`src/rtl/ddr3_axi_wr_master_if.sv`:
```
// ----------------------------------------------------------------------------
// ddr3_axi_wr_master_if
// AXI4 write-channel bundle (AW, W, B) between ddr3_axi_wr_master and the
// ddr3_ip controller port 0 (128-bit data, 32-bit address, 8-bit ID).
//   master modport : drives AW/W payload + valids and bready
//   slave  modport : drives awready, wready and the B channel
// Handshake rule on every channel: a transfer happens on the rising clk edge
// where valid and ready are both high; valid never waits for ready.
// ----------------------------------------------------------------------------
interface ddr3_axi_wr_master_if;
    logic [31:0]  awaddr;
    logic [7:0]   awid;
    logic [7:0]   awlen;
    logic [2:0]   awsize;
    logic [1:0]   awburst;
    logic         awlock;
    logic [3:0]   awqos;
    logic         awurgent;
    logic         awpoison;
    logic         awvalid;
    logic         awready;
    logic [127:0] wdata;
    logic [15:0]  wstrb;
    logic         wlast;
    logic         wvalid;
    logic         wready;
    logic [7:0]   bid;
    logic [1:0]   bresp;
    logic         bvalid;
    logic         bready;

    modport master (
        output awaddr, awid, awlen, awsize, awburst, awlock, awqos,
               awurgent, awpoison, awvalid,
        input  awready,
        output wdata, wstrb, wlast, wvalid,
        input  wready,
        input  bid, bresp, bvalid,
        output bready
    );

    modport slave (
        input  awaddr, awid, awlen, awsize, awburst, awlock, awqos,
               awurgent, awpoison, awvalid,
        output awready,
        input  wdata, wstrb, wlast, wvalid,
        output wready,
        output bid, bresp, bvalid,
        input  bready
    );
endinterface

```
`src/rtl/ddr3_axi_wr_master.sv`:
```
// ----------------------------------------------------------------------------
// ddr3_axi_wr_master
// Single-burst AXI write master: turns a request + data-stream interface into
// one AW / W-burst / B sequence at a time for the DDR3 controller port 0.
//
// Ports
//   clk, rst_n         : axi_clk, asynchronous active-low reset
//   ddrc_init_done_i   : requests are only accepted while high
//   req_*_i/req_ready_o: request handshake (addr, len = beats-1, id)
//   wr_data_*          : user beat stream, passed straight to W during DATA
//   busy_o             : a burst is in flight
//   done_p_o           : one-cycle pulse the cycle after the B handshake
//   burst_cnt_o        : completed bursts, wraps at 16 bits
//   err_flag_o         : sticky bad-response flag (WR_RESP_CHECK_EN only)
//   dbg_state_o        : current FSM state
//   axi                : AXI write channels (master modport)
//
// Handshakes: valid/ready pairs transfer on the clk edge where both are high.
// Build option: define WR_RESP_CHECK_EN to check bresp/bid; otherwise
// err_flag_o is tied 0 and the B payload is ignored.
// ----------------------------------------------------------------------------
module ddr3_axi_wr_master #(
    parameter int CTRL_ADDR_WIDTH = 28
) (
    input  logic                       clk,
    input  logic                       rst_n,
    input  logic                       ddrc_init_done_i,
    input  logic                       req_valid_i,
    output logic                       req_ready_o,
    input  logic [CTRL_ADDR_WIDTH-1:0] req_addr_i,
    input  logic [7:0]                 req_len_i,
    input  logic [7:0]                 req_id_i,
    input  logic                       wr_data_valid_i,
    output logic                       wr_data_ready_o,
    input  logic [127:0]               wr_data_i,
    input  logic [15:0]                wr_strb_i,
    output logic                       busy_o,
    output logic                       done_p_o,
    output logic [15:0]                burst_cnt_o,
    output logic                       err_flag_o,
    output logic [1:0]                 dbg_state_o,
    ddr3_axi_wr_master_if.master       axi
);

    localparam logic [1:0] ST_IDLE = 2'd0;
    localparam logic [1:0] ST_ADDR = 2'd1;
    localparam logic [1:0] ST_DATA = 2'd2;
    localparam logic [1:0] ST_RESP = 2'd3;

    logic [1:0]  state_q, state_d;
    logic [31:0] addr_q, addr_d;
    logic [7:0]  len_q, len_d;
    logic [7:0]  id_q, id_d;
    logic [7:0]  beat_q, beat_d;
    logic        done_q, done_d;
    logic [15:0] cnt_q, cnt_d;
    logic        err_q, err_d;

    logic [31:0] addr_ext;
    logic        in_data;
    logic        w_last;
    logic        unused_bits;

    assign addr_ext = 32'(req_addr_i);
    assign in_data  = (state_q == ST_DATA);
    assign w_last   = in_data && (beat_q == len_q);

    always_comb begin
        state_d = state_q;
        addr_d  = addr_q;
        len_d   = len_q;
        id_d    = id_q;
        beat_d  = beat_q;
        done_d  = 1'b0;
        cnt_d   = cnt_q;
        err_d   = err_q;
        case (state_q)
            ST_IDLE: begin
                if (req_valid_i && ddrc_init_done_i) begin
                    // Beats are 16 bytes wide, so the low nibble is dropped.
                    addr_d  = {addr_ext[31:4], 4'b0000};
                    len_d   = req_len_i;
                    id_d    = req_id_i;
                    state_d = ST_ADDR;
                end
            end
            ST_ADDR: begin
                if (axi.awready) begin
                    beat_d  = 8'd0;
                    state_d = ST_DATA;
                end
            end
            ST_DATA: begin
                if (wr_data_valid_i && axi.wready) begin
                    beat_d = beat_q + 8'd1;
                    if (w_last) begin
                        state_d = ST_RESP;
                    end
                end
            end
            default: begin
                if (axi.bvalid) begin
                    state_d = ST_IDLE;
                    done_d  = 1'b1;
                    cnt_d   = cnt_q + 16'd1;
`ifdef WR_RESP_CHECK_EN
                    if ((axi.bresp != 2'b00) || (axi.bid != id_q)) begin
                        err_d = 1'b1;
                    end
`endif
                end
            end
        endcase
    end

    always_ff @(posedge clk or negedge rst_n) begin
        if (!rst_n) begin
            state_q <= ST_IDLE;
            addr_q  <= '0;
            len_q   <= '0;
            id_q    <= '0;
            beat_q  <= '0;
            done_q  <= 1'b0;
            cnt_q   <= '0;
            err_q   <= 1'b0;
        end else begin
            state_q <= state_d;
            addr_q  <= addr_d;
            len_q   <= len_d;
            id_q    <= id_d;
            beat_q  <= beat_d;
            done_q  <= done_d;
            cnt_q   <= cnt_d;
            err_q   <= err_d;
        end
    end

    // rst_n gates req_ready so it reads 0 for the whole reset window even
    // though the controller may already report init done.
    assign req_ready_o     = rst_n && ddrc_init_done_i && (state_q == ST_IDLE);
    assign busy_o          = (state_q != ST_IDLE);
    assign done_p_o        = done_q;
    assign burst_cnt_o     = cnt_q;
    assign err_flag_o      = err_q;
    assign dbg_state_o     = state_q;

    assign axi.awvalid     = (state_q == ST_ADDR);
    assign axi.awaddr      = addr_q;
    assign axi.awid        = id_q;
    assign axi.awlen       = len_q;
    assign axi.awsize      = axi.awvalid ? 3'b100 : 3'b000;
    assign axi.awburst     = axi.awvalid ? 2'b01  : 2'b00;
    assign axi.awlock      = 1'b0;
    assign axi.awqos       = 4'h0;
    assign axi.awurgent    = 1'b0;
    assign axi.awpoison    = 1'b0;

    // W is a pure pass-through of the user stream while in DATA.
    assign axi.wvalid      = in_data && wr_data_valid_i;
    assign wr_data_ready_o = in_data && axi.wready;
    assign axi.wdata       = in_data ? wr_data_i : 128'd0;
    assign axi.wstrb       = in_data ? wr_strb_i : 16'd0;
    assign axi.wlast       = w_last;

    assign axi.bready      = (state_q == ST_RESP);

`ifdef WR_RESP_CHECK_EN
    assign unused_bits = ^addr_ext[3:0];
`else
    assign unused_bits = ^{addr_ext[3:0], axi.bid, axi.bresp};
`endif

endmodule

```
`src/flat_wrapper.sv`:
```
// flat-port wrapper written by rule: the top's interface ports become plain ports
module ddr3_axi_wr_master_flat 
#(
    parameter int CTRL_ADDR_WIDTH = 28
)
  (clk, rst_n, ddrc_init_done_i, req_valid_i, req_ready_o, req_addr_i, req_len_i, req_id_i, wr_data_valid_i, wr_data_ready_o, wr_data_i, wr_strb_i, busy_o, done_p_o, burst_cnt_o, err_flag_o, dbg_state_o, axi_awaddr, axi_awid, axi_awlen, axi_awsize, axi_awburst, axi_awlock, axi_awqos, axi_awurgent, axi_awpoison, axi_awvalid, axi_awready, axi_wdata, axi_wstrb, axi_wlast, axi_wvalid, axi_wready, axi_bid, axi_bresp, axi_bvalid, axi_bready);
  ddr3_axi_wr_master_if axi_i ();
  input  logic clk;
  input  logic rst_n;
  input  logic ddrc_init_done_i;
  input  logic req_valid_i;
  output logic req_ready_o;
  input  logic [CTRL_ADDR_WIDTH-1:0] req_addr_i;
  input  logic [7:0] req_len_i;
  input  logic [7:0] req_id_i;
  input  logic wr_data_valid_i;
  output logic wr_data_ready_o;
  input  logic [127:0] wr_data_i;
  input  logic [15:0] wr_strb_i;
  output logic busy_o;
  output logic done_p_o;
  output logic [15:0] burst_cnt_o;
  output logic err_flag_o;
  output logic [1:0] dbg_state_o;
  output wire logic [$bits(axi_i.awaddr)-1:0] axi_awaddr;
  output wire logic [$bits(axi_i.awid)-1:0] axi_awid;
  output wire logic [$bits(axi_i.awlen)-1:0] axi_awlen;
  output wire logic [$bits(axi_i.awsize)-1:0] axi_awsize;
  output wire logic [$bits(axi_i.awburst)-1:0] axi_awburst;
  output wire logic [$bits(axi_i.awlock)-1:0] axi_awlock;
  output wire logic [$bits(axi_i.awqos)-1:0] axi_awqos;
  output wire logic [$bits(axi_i.awurgent)-1:0] axi_awurgent;
  output wire logic [$bits(axi_i.awpoison)-1:0] axi_awpoison;
  output wire logic [$bits(axi_i.awvalid)-1:0] axi_awvalid;
  input wire logic [$bits(axi_i.awready)-1:0] axi_awready;
  output wire logic [$bits(axi_i.wdata)-1:0] axi_wdata;
  output wire logic [$bits(axi_i.wstrb)-1:0] axi_wstrb;
  output wire logic [$bits(axi_i.wlast)-1:0] axi_wlast;
  output wire logic [$bits(axi_i.wvalid)-1:0] axi_wvalid;
  input wire logic [$bits(axi_i.wready)-1:0] axi_wready;
  input wire logic [$bits(axi_i.bid)-1:0] axi_bid;
  input wire logic [$bits(axi_i.bresp)-1:0] axi_bresp;
  input wire logic [$bits(axi_i.bvalid)-1:0] axi_bvalid;
  output wire logic [$bits(axi_i.bready)-1:0] axi_bready;
  assign axi_awaddr = axi_i.awaddr;
  assign axi_awid = axi_i.awid;
  assign axi_awlen = axi_i.awlen;
  assign axi_awsize = axi_i.awsize;
  assign axi_awburst = axi_i.awburst;
  assign axi_awlock = axi_i.awlock;
  assign axi_awqos = axi_i.awqos;
  assign axi_awurgent = axi_i.awurgent;
  assign axi_awpoison = axi_i.awpoison;
  assign axi_awvalid = axi_i.awvalid;
  assign axi_i.awready = axi_awready;
  assign axi_wdata = axi_i.wdata;
  assign axi_wstrb = axi_i.wstrb;
  assign axi_wlast = axi_i.wlast;
  assign axi_wvalid = axi_i.wvalid;
  assign axi_i.wready = axi_wready;
  assign axi_i.bid = axi_bid;
  assign axi_i.bresp = axi_bresp;
  assign axi_i.bvalid = axi_bvalid;
  assign axi_bready = axi_i.bready;
  ddr3_axi_wr_master #(.CTRL_ADDR_WIDTH(CTRL_ADDR_WIDTH)) u_core (.clk(clk), .rst_n(rst_n), .ddrc_init_done_i(ddrc_init_done_i), .req_valid_i(req_valid_i), .req_ready_o(req_ready_o), .req_addr_i(req_addr_i), .req_len_i(req_len_i), .req_id_i(req_id_i), .wr_data_valid_i(wr_data_valid_i), .wr_data_ready_o(wr_data_ready_o), .wr_data_i(wr_data_i), .wr_strb_i(wr_strb_i), .busy_o(busy_o), .done_p_o(done_p_o), .burst_cnt_o(burst_cnt_o), .err_flag_o(err_flag_o), .dbg_state_o(dbg_state_o), .axi(axi_i));
endmodule
```
`config.mk`:
```
export PLATFORM = asap7
export DESIGN_NAME = ddr3_axi_wr_master_flat
export DESIGN_NICKNAME = d
export VERILOG_FILES = /design/src/rtl/ddr3_axi_wr_master_if.sv /design/src/rtl/ddr3_axi_wr_master.sv /design/src/flat_wrapper.sv
export SDC_FILE = /design/constraint.sdc
export NUM_CORES = 1
export LEC_CHECK = 0
export ABC_AREA = 1
export BUFFER_PORTS_ARGS = -buffer_cell BUFx2_ASAP7_75t_R
export CAP_MARGIN = 25
export CORE_MARGIN = 3
export CORE_UTILIZATION = 38
export CORNER = BC
export DETAILED_ROUTE_END_ITERATION = 6
export PLACE_DENSITY = 0.79
export SLEW_MARGIN = 20
export SYNTH_ARGS = -nofsm -noshare
export SYNTH_HDL_FRONTEND = slang
export SYNTH_SLANG_ARGS = --single-unit
```
`constraint.sdc`:
```
# times in ps, capacitances in fF
create_clock -name clk -period 170 [get_ports clk]
set_input_delay 17 -clock clk [delete_from_list [all_inputs] [get_ports clk]]
set_output_delay 17 -clock clk [all_outputs]
set_load 5 [all_outputs]
```
==> results of run 1 <==
## synth_stat cells
| library cell | number | area (µm²) |
|---|---|---|
| INVx8 | 1 | 0.146 |
| BUFx12f | 1 | 0.262 |
| BUFx6f | 2 | 0.292 |
| AOI21x1 | 4 | 0.467 |
| OA21x2 | 5 | 0.510 |
| INVx2 | 2 | 0.117 |
| AO21x1 | 50 | 4.37 |
| DFFASRHQNx1 | 67 | 25.4 |
| INVx1 | 72 | 3.15 |
| XOR2x2 | 16 | 2.57 |
| NAND3x2 | 1 | 0.292 |
| TIELOx1 | 1 | 0.0437 |
| TIEHIx1 | 1 | 0.0437 |
| NOR3x1 | 6 | 0.962 |
| NOR2x2 | 3 | 0.437 |
| AND4x1 | 3 | 0.306 |
| NAND2x2 | 1 | 0.146 |
| OR3x1 | 1 | 0.0875 |
| NAND2x1 | 29 | 2.54 |
| NAND3x1 | 2 | 0.321 |
| NOR2x1 | 68 | 5.95 |
| AND3x1 | 149 | 13.0 |
| XNOR2x2 | 6 | 0.962 |
| OAI21x1 | 17 | 1.98 |
| OR4x1 | 1 | 0.102 |
| AND2x2 | 5 | 0.437 |
| BUFx2 | 62 | 4.52 |
| NOR3x2 | 1 | 0.292 |
| OR2x2 | 1 | 0.0875 |
| AOI22x1 | 1 | 0.146 |
## timing repair
item,in CTS,in global routing
setup endpoints to repair,156,220
hold buffers,82,0
setup buffers,19,5
pin swaps,53,19
gates resized for setup,191,12
endpoints found under the hold margin,110,0
gates cloned,14,1
## stage by stage
step	instance area, µm²	power (mW)	instances	hold slack (ps)	setup WS [ps]
after floorplan	73.7	4.21	663	0.0965	-8.96
after global routing	123	6.97	1269	0.0197	-47.3
final	123	6.77	1269	0.0549	-44.0
after detailed placement	106	5.50	1135	31.9	-4.54
after global placement	106	5.48	1135	31.8	-1.18
after CTS	122	6.72	1264	0.723	-39.5
## layer usage
metal / share of wire (%) / global-route usage (%)
M2: 25 / 17.0
M4: 22 / 11.4
M5: 15 / 9.77
M6: 0 / 0
M3: 38 / 18.5
M7: 0 / 0
## registers in the layout (all words and copies together) (netlist names)
signal / cells
u_core.done_p_o: 1
u_core.axi.awlen: 8
u_core.burst_cnt_o: 16
u_core.axi.awid: 8
u_core.beat_q: 8
u_core.dbg_state_o: 2
u_core.axi.awaddr: 24
## area by class of cell
cell class                      count  area, µm²
Clock buffer                        9      0.919
Inverter                           75       3.46
Sequential cell                    67       25.4
Clock inverter                      6      0.510
Timing Repair Buffer              557       49.3
Tap cell                           98       2.86
Multi-Input combinational cell    371       36.5
Tie cell                           86       3.76
Fill cell                         830       56.0
## worst min-delay path, stage by stage
cell	delay [ps]
BUFx2	10
BUFx2	15
BUFx6f	27
## logic make-up after synthesis
family	after synthesis
AND/OR/NAND/NOR	271
buffers and inverters	140
AO/OA/AOI/OAI	77
flip-flops	67
XOR/XNOR	22
other	2
## final timing paths
path / from / endpoint / slack, ps
setup / recovery: u_core.dbg_state_o[1] / axi_wdata[22] / -44
hold / removal: rst_n / u_core.axi.awaddr[4] / 0.05
setup reg to reg: u_core.dbg_state_o[0] / u_core.dbg_state_o[0] / -32
hold reg to reg: u_core.burst_cnt_o[8] / u_core.burst_cnt_o[8] / 45
max in group asynchronous: rst_n / u_core.burst_cnt_o[4] / 136
min in group clk: axi_bvalid / u_core.burst_cnt_o[12] / 2
## power by group through the flow
| stage | clock [mW] | sequential, mW | combinational, mW |
|---|---|---|---|
| 6_report | 0.383 | 1.13 | 5.26 |
| 5_1_grt | 0.397 | 1.14 | 5.43 |
| 4_1_cts | 0.385 | 1.12 | 5.21 |
| 3_5_place_dp | 0 | 1.15 | 4.35 |
| 3_3_place_gp | 0 | 1.15 | 4.33 |
| 2_1_floorplan | 0 | 1.12 | 3.09 |
==> metrics.md, run 1 <==
| Metric | Value |
|---|---|
| Status | finished with violations |
| Failing checks | setup timing |
| Max incr delay on CP | between 50 and 60 ps |
| H-tree depth | 3 |
| Post-layout util | 68.6% |
| YS warnings | 1 |
| Setup CP Type | reg2out |
| Cell Int Power | between 3 and 4 mW |
| 1st-iter DRT viols | 170 |
| M4 WL post-DR | roughly 830 µm |
| Crit path max fanout | 40 |
| Pleak | between 70 and 80 nW |
| CTS clk-pin slew, worst paths | between 15 and 20 ps |
| Pin count of the biggest net entering global routing | a little under 70 |
| Dpl hpwl | 2990 µm |
| Vias | just under 8,000 |
| CP max stage cell | DFFASRHQNx1 |
| CTS Buf Count | 9 |
| R2R cell count | 10 |
| Core Area | around 180 µm² |
| Net Sw Power | between 3 and 4 mW |
| DRC viols | 0 |
| Site Rows | slightly below 50 |
| # diodes | 0 |
| RSZ-0062 raised after global routing | true |
| Crit-path cells | INVx3, BUFx24, AND3x1, BUFx3 |
| Final TNS setup | -6194 ps |
| Final Critical Period | 214 ps |
| Most common cell after layout, fill and taps aside | BUFx2 |
| CP delay by family, top | buffers and inverters |
| Fraction of power spent switching nets | between 40% and 50% |
| Most frequent cells in the layout | 338 x BUFx2, 177 x BUFx3, 147 x AND3x1 |
| HP Class | in2async |
| Clock group share of total power | roughly 5.7% |
| GRT Util Overall | between 10% and 20% |
| Syn Inst Count | 579 |
| Adder-Cell Fraction of Synth Area | 0% |
| Post-synthesis xor/xnor area fraction | under 10% |
| Root Buffer | BUFx4 |
| Critical Path Sink Type | output port |
| GRT overflow | 0 |
| F_max | approximately 4700 MHz |
| Final setup margin | -44.0 ps |
| Final ANT Viol Nets | 0 |
| Register area share after synthesis | a little over a third |
| Fraction of layout cells with a size suffix above 1 | 53.1% |
| Worst Path Buf+Inv | 3 |
| Clock Latency Late Sink | between 40 and 50 ps |
| Area grow syn2layout | 75.2% |
| Flop pwr share | between 15 and 20% |
| First-pass GRT wire length | 5070 µm |
| Yosys reg bits | 67 |
| Simple-gate share of the synthesized area | a little over a third |
| PortBufs | between 400 and 500 |
| Die area | about 380 µm² |
| Pins Over Slew Limit | 0 |
| Slew headroom | between 60% and 70% |
| Drt pass-1 iters | 4 |
| Final hold vios | 0 |
| WP depth | 4 |
| Crit share post-route | 126% |
| Combinational Power Share | between 70% and 80% |
| Final net count | between 1,000 and 1,500 |
| GPL Wtd Cong | about 0.56 |
| Skew final | about 2.8 ps |
| Via-to-Cell Ratio | approximately 6.3 |
| Initial core utilization | 39.2% |
| Clock tree buffer depth | 2 |
| M3 Wirelength | 1440 µm |
| DIE WIDTH | roughly 20 µm |
| CTS tree | done |
| Cell area after synthesis | 70.0 µm² |
| Final setup violation count | ~220 |
| Wirelength per Cell | around 3.0 µm |
| Max cap viols | 0 |
| Die boundary height | about 20 µm |
| Average cell area after synthesis | 0.121 µm² |
| Power Density | approximately 55,000 nW/µm² |
| Arrival time at the worst endpoint | 197 ps |
| Vias in the first global route | around 7,300 |
| Unique masters post-synth | 30 |
| CTS sink cnt | 67 |
| Critical path data required time | ~150 ps |
| Post-synthesis compound-gate area fraction | between 10% and 20% |
| Critical Path Start Type | flop |
| Largest family of logic cells by synthesized area | simple AND/OR/NAND/NOR gates |
| Io pins | 437 |
| M2 WL | ~960 µm |
| Worst slew pin tran | 109 ps |
| Post-Route WL | between 3000 and 4000 µm |
| VDD IR max | 0.0130 V |
No activity file was read; power rests on OpenSTA's default activity.
==> inputs of run 2 (changes only) <==
--- a/config.mk
+++ b/config.mk
@@ -5,14 +5,12 @@
 export SDC_FILE = /design/constraint.sdc
 export NUM_CORES = 1
 export LEC_CHECK = 0
-export ABC_AREA = 1
 export BUFFER_PORTS_ARGS = -buffer_cell BUFx2_ASAP7_75t_R
-export CAP_MARGIN = 25
 export CORE_MARGIN = 3
-export CORE_UTILIZATION = 38
+export CORE_UTILIZATION = 37
 export CORNER = BC
 export DETAILED_ROUTE_END_ITERATION = 6
-export PLACE_DENSITY = 0.79
+export PLACE_DENSITY = 0.8
 export SLEW_MARGIN = 20
 export SYNTH_ARGS = -nofsm -noshare
 export SYNTH_HDL_FRONTEND = slang
==> run 2 against run 1 <==
The flow still finishes with violations (setup timing). Power shrank 5.3%. Sequential power shrank 11%. Via count shrank 4.0%. Non-clock buffer count shrank 11. Utilization grew 1.4 points. Area after synthesis shrank 10%. Routed wire length shrank 3.6%. Maximum frequency shrank 0.47%. Hold slack gained 3.0 ps. Critical path type unchanged.
==> metrics.md, run 2 <==
| Metric | Value |
|---|---|
| # diodes | 0 |
| M2 usage | approximately 17% |
| Critical Path Start Type | flop |
| Die area | ~360 µm² |
| Post-layout util | around 70% |
| Max reg flops | 24 |
| Wirelength per Cell | approximately 3.1 µm |
| Critical path data required time | 153 ps |
| Most frequent cells in the layout | 293 x BUFx2, 193 x BUFx3, 188 x AND3x1 |
| Busiest grt layer | M3 |
| Pleak | approximately 74 nW |
| F_max | between 4000 and 5000 MHz |
| YS warnings | 1 |
| Top cells by area, synth | DFFASRHQNx1 40%, AND3x1 26%, BUFx2 7.5%, AO21x1 5.8%, XNOR2x2 5.3% |
| Via-to-Cell Ratio | between 6 and 7 |
| Final TNS setup | -6892 ps |
| Area grow syn2layout | 83.7% |
| Top post-synthesis cells by count | 190 x AND3x1, 67 x DFFASRHQNx1, 65 x BUFx2, 65 x INVx1, 42 x AO21x1 |
| GPL Wtd Cong | between 0.6 and 0.7 |
| Unique masters post-synth | 29 |
| Setup CP Type | reg2out |
| Status | finished with violations |
| Core Area | around 170 µm² |
| Syn Inst Count | around 500 |
| Final Critical Period | around 210 ps |
| Worst Path Buf+Inv | 4 |
| Fillers | just under 800 |
| R2R setup slack | -32 ps |
| PortBufs | between 400 and 500 |
| Final ANT Viol Nets | 0 |
| Pin count of the biggest net entering global routing | just under 70 |
| M3 Use GR | ~18% |
| CTS clk-pin slew, worst paths | approximately 16 ps |
| HP Class | in2reg |
| 1st-iter DRT viols | between 150 and 200 |
| Most common cell after layout, fill and taps aside | BUFx2 |
| Site Rows | between 40 and 50 |
| CTS tree | done |
| Io pins | between 400 and 500 |
| Worst slew pin tran | approximately 160 ps |
| Synth Flop Type | DFFASRHQNx1 |
| GRT Util Overall | between 10 and 15% |
| Final hold vios | 0 |
| Critical Path Sink Type | output port |
| M4 global-route usage | between 10% and 20% |
| DRC viols | 0 |
| Register area share after synthesis | approximately two fifths |
| Vias | roughly 7,600 |
| Arrival time at the worst endpoint | 198 ps |
| Post-synth top area cell | DFFASRHQNx1 |
| Clock tree buffer depth | 2 |
| Post-Route WL | 3660 µm |
| Final setup violation count | around 220 |
| Drt pass-1 iters | 4 |
| Final net count | approximately 1,300 |
| Root Buffer | BUFx4 |
| Post-Place Cells | about 1,100 |
| Final non-filler cell total | between 1,000 and 1,500 |
| H-tree depth | 3 |
| Slew headroom | around 51% |
| CP max stage cell | DFFASRHQNx1 |
| CTS sink cnt | 67 |
| CTS Buf Count | 9 |
| Skew final | around 2.7 ps |
| Pins Over Slew Limit | 0 |
| Crit-path cells | BUFx3, BUFx12f, BUFx12f, AND3x1, BUFx3 |
| Yosys reg bits | 67 |
| Final setup margin | -45.0 ps |
| Most frequent cell after synthesis | AND3x1 |
| Fraction of layout cells with a size suffix above 1 | a little under three fifths |
| Post-synth top area share | between 40% and 50% |
| Fin Hold WS | 3.09 ps |
| Max incr delay on CP | 43 ps |
| Initial core utilization | a little under two fifths |
| RSZ-0062 raised after global routing | true |
| Average cell area after synthesis | 0.123 µm² |
| Power Density | approximately 55,000 nW/µm² |
| CP delay by family, top | buffers and inverters |
| Failing checks | setup timing |
| Crit share post-route | 126% |
| Max cap viols | 0 |
| Fraction of registers with async set/reset | 100% |
| Clock Latency Late Sink | 46 ps |
| DIE WIDTH | 19.0 µm |
| Total power | about 6.4 mW |
| Vias in the first global route | just under 7,000 |
| First-pass GRT wire length | ~4700 µm |
| Cell area after synthesis | about 63 µm² |
| VDD IR max | 0.0117 V |
| GRT overflow | 0 |
| Dpl hpwl | between 2000 and 3000 µm |
| Crit path max fanout | 42 |
| Die boundary height | about 19 µm |
==> run 2: changes by cell type in the layout (fill, tap and decap cells not counted), sizes merged, moves of 6 or more <==
cell	before	now
NOR2	71	6
NAND2	31	4
INV	81	66
XOR2	16	1
OR4	1	7
NOR3	7	0
BUF	566	560
XNOR2	6	22
AO21	50	42
AND3	149	190
OR3	1	11
OAI21	17	5
==> run 2: final timing paths <==
path | startpoint | end | cells past startpoint
max in group asynchronous | rst_n | u_core.burst_cnt_o[11] | 2
worst min register to register | u_core.beat_q[7] | u_core.beat_q[7] | 1
worst max-delay path | u_core.dbg_state_o[0] | axi_wdata[83] | 5
min in group asynchronous | rst_n | u_core.axi.awaddr[5] | 2
worst max register to register | u_core.dbg_state_o[1] | u_core.beat_q[4] | 7
worst min-delay path | req_addr_i[7] | u_core.axi.awaddr[7] | 4
==> run 2: timing repair <==
action	4_1_cts	5_1_grt
resized for setup	205	70
hold buffers	44	0
pin swaps	28	25
setup buffers	15	9
gates cloned	7	17
setup endpoints to repair	188	217
endpoints found under the hold margin	42	0
==> run 2: cells by family (layout without fill, tap and decap cells) <==
family,count (synthesis),count (layout),synth area share (%)
xor+xnor,23,23,5.88
compound gates,55,55,8.31
other cells,2,86,0.139
buf+inv,133,626,12.6
flops,67,67,40.3
simple gates,233,233,32.7
==> run 2: metrics by stage <==
step	worst slack, ps	cell area (µm²)
after floorplan	-29.5	66.8
after global placement	-26.1	99.1
after detailed placement	-26.9	99.1
after CTS	-41.7	111
after global routing	-50.0	116
final	-45.0	116
==> run 2: final cells by class <==
| class | count | area (µm²) | area share, % |
|---|---|---|---|
| timing repair buffer | 546 | 49.1 | 42.4 |
| multi-input combinational | 311 | 30.0 | 25.9 |
| sequential | 67 | 25.4 | 22.0 |
| tie | 86 | 3.76 | 3.25 |
| inverter | 65 | 2.95 | 2.55 |
| tap | 94 | 2.74 | 2.37 |
| clock buffer | 14 | 1.69 | 1.46 |
| clock inverter | 1 | 0.0729 | 0.0630 |
==> run 2: worst reg2reg max path: stages (launching register included) <==
cell	delay [ps]
DFFASRHQNx1	44
BUFx3	20
BUFx3	15
BUFx3	14
OR4x1	32
AO21x2	26
XOR2x2	26
AND2x2	14
==> run 2: power by group <==
part | leakage [nW] | total, mW | internal (mW) | switching (mW)
Combinational | 64.9 | 4.96 | 2.32 | 2.63
Sequential | 7.67 | 1.01 | 0.896 | 0.113
Clock | 1.39 | 0.442 | 0.241 | 0.201
Total | 73.9 | 6.41 | 3.46 | 2.95
==> run 2: layer usage <==
layer  vias up  wire length, µm
M5           6              477
M3         854             1410
M4         231              833
M7           -                0
M6           6                0
M1        2743                -
M2        3787              941
==> inputs of run 3 (changes only) <==
--- a/config.mk
+++ b/config.mk
@@ -11,6 +11,7 @@
 export CORNER = BC
 export DETAILED_ROUTE_END_ITERATION = 6
 export PLACE_DENSITY = 0.8
+export SKIP_LAST_GASP = 1
 export SLEW_MARGIN = 20
 export SYNTH_ARGS = -nofsm -noshare
 export SYNTH_HDL_FRONTEND = slang
==> run 3 against run 2 <==
The run still ends with setup timing unresolved. Sequential power about the same. Clock-buffer cell count unchanged. Worst setup slack gained 2.7 ps. Via count decreased by 0.85%. Die area did not move. Global-route usage about the same. Maximum frequency increased by 1.3%. Critical endpoint is now u_core.beat_q[4].
==> metrics.md, run 3 (synthesized netlist as in run 2, its figures left out) <==
| Metric | Value |
|---|---|
| Final net count | about 1,300 |
| First-pass GRT wire length | around 4700 µm |
| Area grow syn2layout | 84.8% |
| Arrival time at the worst endpoint | about 240 ps |
| Worst slew pin tran | 156 ps |
| Vias in the first global route | 6,707 |
| Io pins | about 440 |
| Drt pass-1 iters | 4 |
| Die boundary height | 19.0 µm |
| Total power | 6.44 mW |
| Crit-path cells | BUFx3, BUFx3, BUFx6f, BUFx4f, OR4x1, AO21x2, XOR2x2, AND2x2 |
| Setup CP Type | reg2reg |
| H-tree depth | 3 |
| Worst Path Buf+Inv | 4 |
| Clock Latency Late Sink | ~45 ps |
| CP delay by family, top | buffers and inverters |
| Final setup violation count | roughly 220 |
| RSZ-0062 raised after global routing | true |
| DRC viols | 0 |
| GPL Wtd Cong | slightly above 0.6 |
| PortBufs | slightly above 400 |
| Dpl hpwl | roughly 2900 µm |
| DIE WIDTH | between 15 and 20 µm |
| # diodes | 0 |
| Failing checks | setup timing |
| Vias | ~7,600 |
| Die area | ~360 µm² |
| Post-Route WL | roughly 3700 µm |
| Clock tree buffer depth | 2 |
| VDD IR max | 0.0134 V |
| Most frequent cells in the layout | 293 x BUFx2, 187 x AND3x1, 187 x BUFx3 |
| Critical Path Start Type | flop |
| CTS Buf Count | 9 |
| CP max stage cell | DFFASRHQNx1 |
| Initial core utilization | roughly two fifths |
| Max cap viols | 0 |
| Pre-CTS setup slack | -26.9 ps |
| Fraction of layout cells with a size suffix above 1 | between 50% and 60% |
| Pins Over Slew Limit | 0 |
| Crit path max fanout | 4 |
| Critical path data required time | slightly above 200 ps |
| Final Critical Period | 212 ps |
| Status | finished with violations |
| Final hold vios | 0 |
| CTS sink cnt | 67 |
| Pleak | ~75 nW |
| Final TNS setup | -6815 ps |
| Skew final | ~2.5 ps |
| Most frequent CP cell | BUFx3 |
| Max incr delay on CP | 44 ps |
| Final setup margin | -42.2 ps |
| Critical Path Sink Type | flop |
| Max reg flops | 24 |
| GRT overflow | 0 |
| Power Density | 55,400 nW/µm² |
| F_max | approximately 4700 MHz |
| 1st-iter DRT viols | ~170 |
| Slew headroom | between 50% and 60% |
| CTS tree | done |
| Post-layout util | 70.5% |
| Final instance area | about 120 µm² |
| Site Rows | 47 |
| Wirelength per Cell | slightly above 3 µm |
| HP Class | in2reg |
| Post-place instance area | between 90 and 100 µm² |
| Crit share post-route | 125% |
| CTS clk-pin slew, worst paths | between 15 and 20 ps |
| GRT Util Overall | 11.0% |
| Final ANT Viol Nets | 0 |
| Pin count of the biggest net entering global routing | 68 |
| Via-to-Cell Ratio | between 6 and 7 |
| Most common cell after layout, fill and taps aside | BUFx2 |
| Core Area | between 150 and 200 µm² |
| Root Buffer | BUFx4 |
[run 3: cell type report]
| cell class | instances | area (µm²) |
|---|---|---|
| clock inverter | 1 | 0.0729 |
| sequential | 67 | 25.4 |
| inverter | 65 | 2.95 |
| timing repair buffer | 546 | 49.5 |
| fill | 780 | 48.8 |
| tap | 94 | 2.74 |
| clock buffer | 14 | 1.69 |
| multi-input combinational | 311 | 30.3 |
| tie | 86 | 3.76 |
[run 3: worst min-delay path: stages]
cell and delay [ps]:
BUFx2 10, BUFx2 12, AND3x1 10, AO21x1 12
[run 3: timing repair]
| item | in CTS | in global routing |
|---|---|---|
| gates cloned | 7 | 16 |
| pin swaps | 3 | 21 |
| setup buffers | 15 | 12 |
| hold buffers | 44 | 0 |
| endpoints found under the setup margin | 188 | 217 |
| resized for setup | 154 | 134 |
| hold endpoints to repair | 42 | 0 |
[run 3: path summary, 6_finish.rpt]
path | depth (start not counted) | slack (ps) | from | endpoint
setup / recovery | 8 | -42 | u_core.dbg_state_o[1] | u_core.beat_q[4]
hold / removal | 4 | 3 | req_addr_i[7] | u_core.axi.awaddr[7]
setup reg to reg | 8 | -42 | u_core.dbg_state_o[1] | u_core.beat_q[4]
hold reg to reg | 1 | 45 | u_core.beat_q[7] | u_core.beat_q[7]
max in group asynchronous | 2 | 125 | rst_n | u_core.burst_cnt_o[11]
min in group asynchronous | 2 | 7 | rst_n | u_core.axi.awaddr[5]
[run 3: metrics by stage]
step	instances	hold WS (ps)
after floorplan	597	0.0965
after global placement	1077	26.0
after detailed placement	1077	26.2
after CTS	1158	1.81
after global routing	1184	0.614
final	1184	3.08
[run 3: metal layers]
metal | GRT usage [%] | up-vias | wire length [µm]
M7 | 0 | - | 0
M6 | 0 | 6 | 0
M5 | 8.87 | 6 | 489
M4 | 12.2 | 237 | 849
M3 | 17.9 | 832 | 1380
M2 | 16.7 | 3738 | 934
M1 | - | 2743 | -
[run 3: where the power goes]
group / internal (mW) / switching [mW]
clock: 0.241 / 0.201
combinational: 2.35 / 2.64
sequential: 0.896 / 0.113
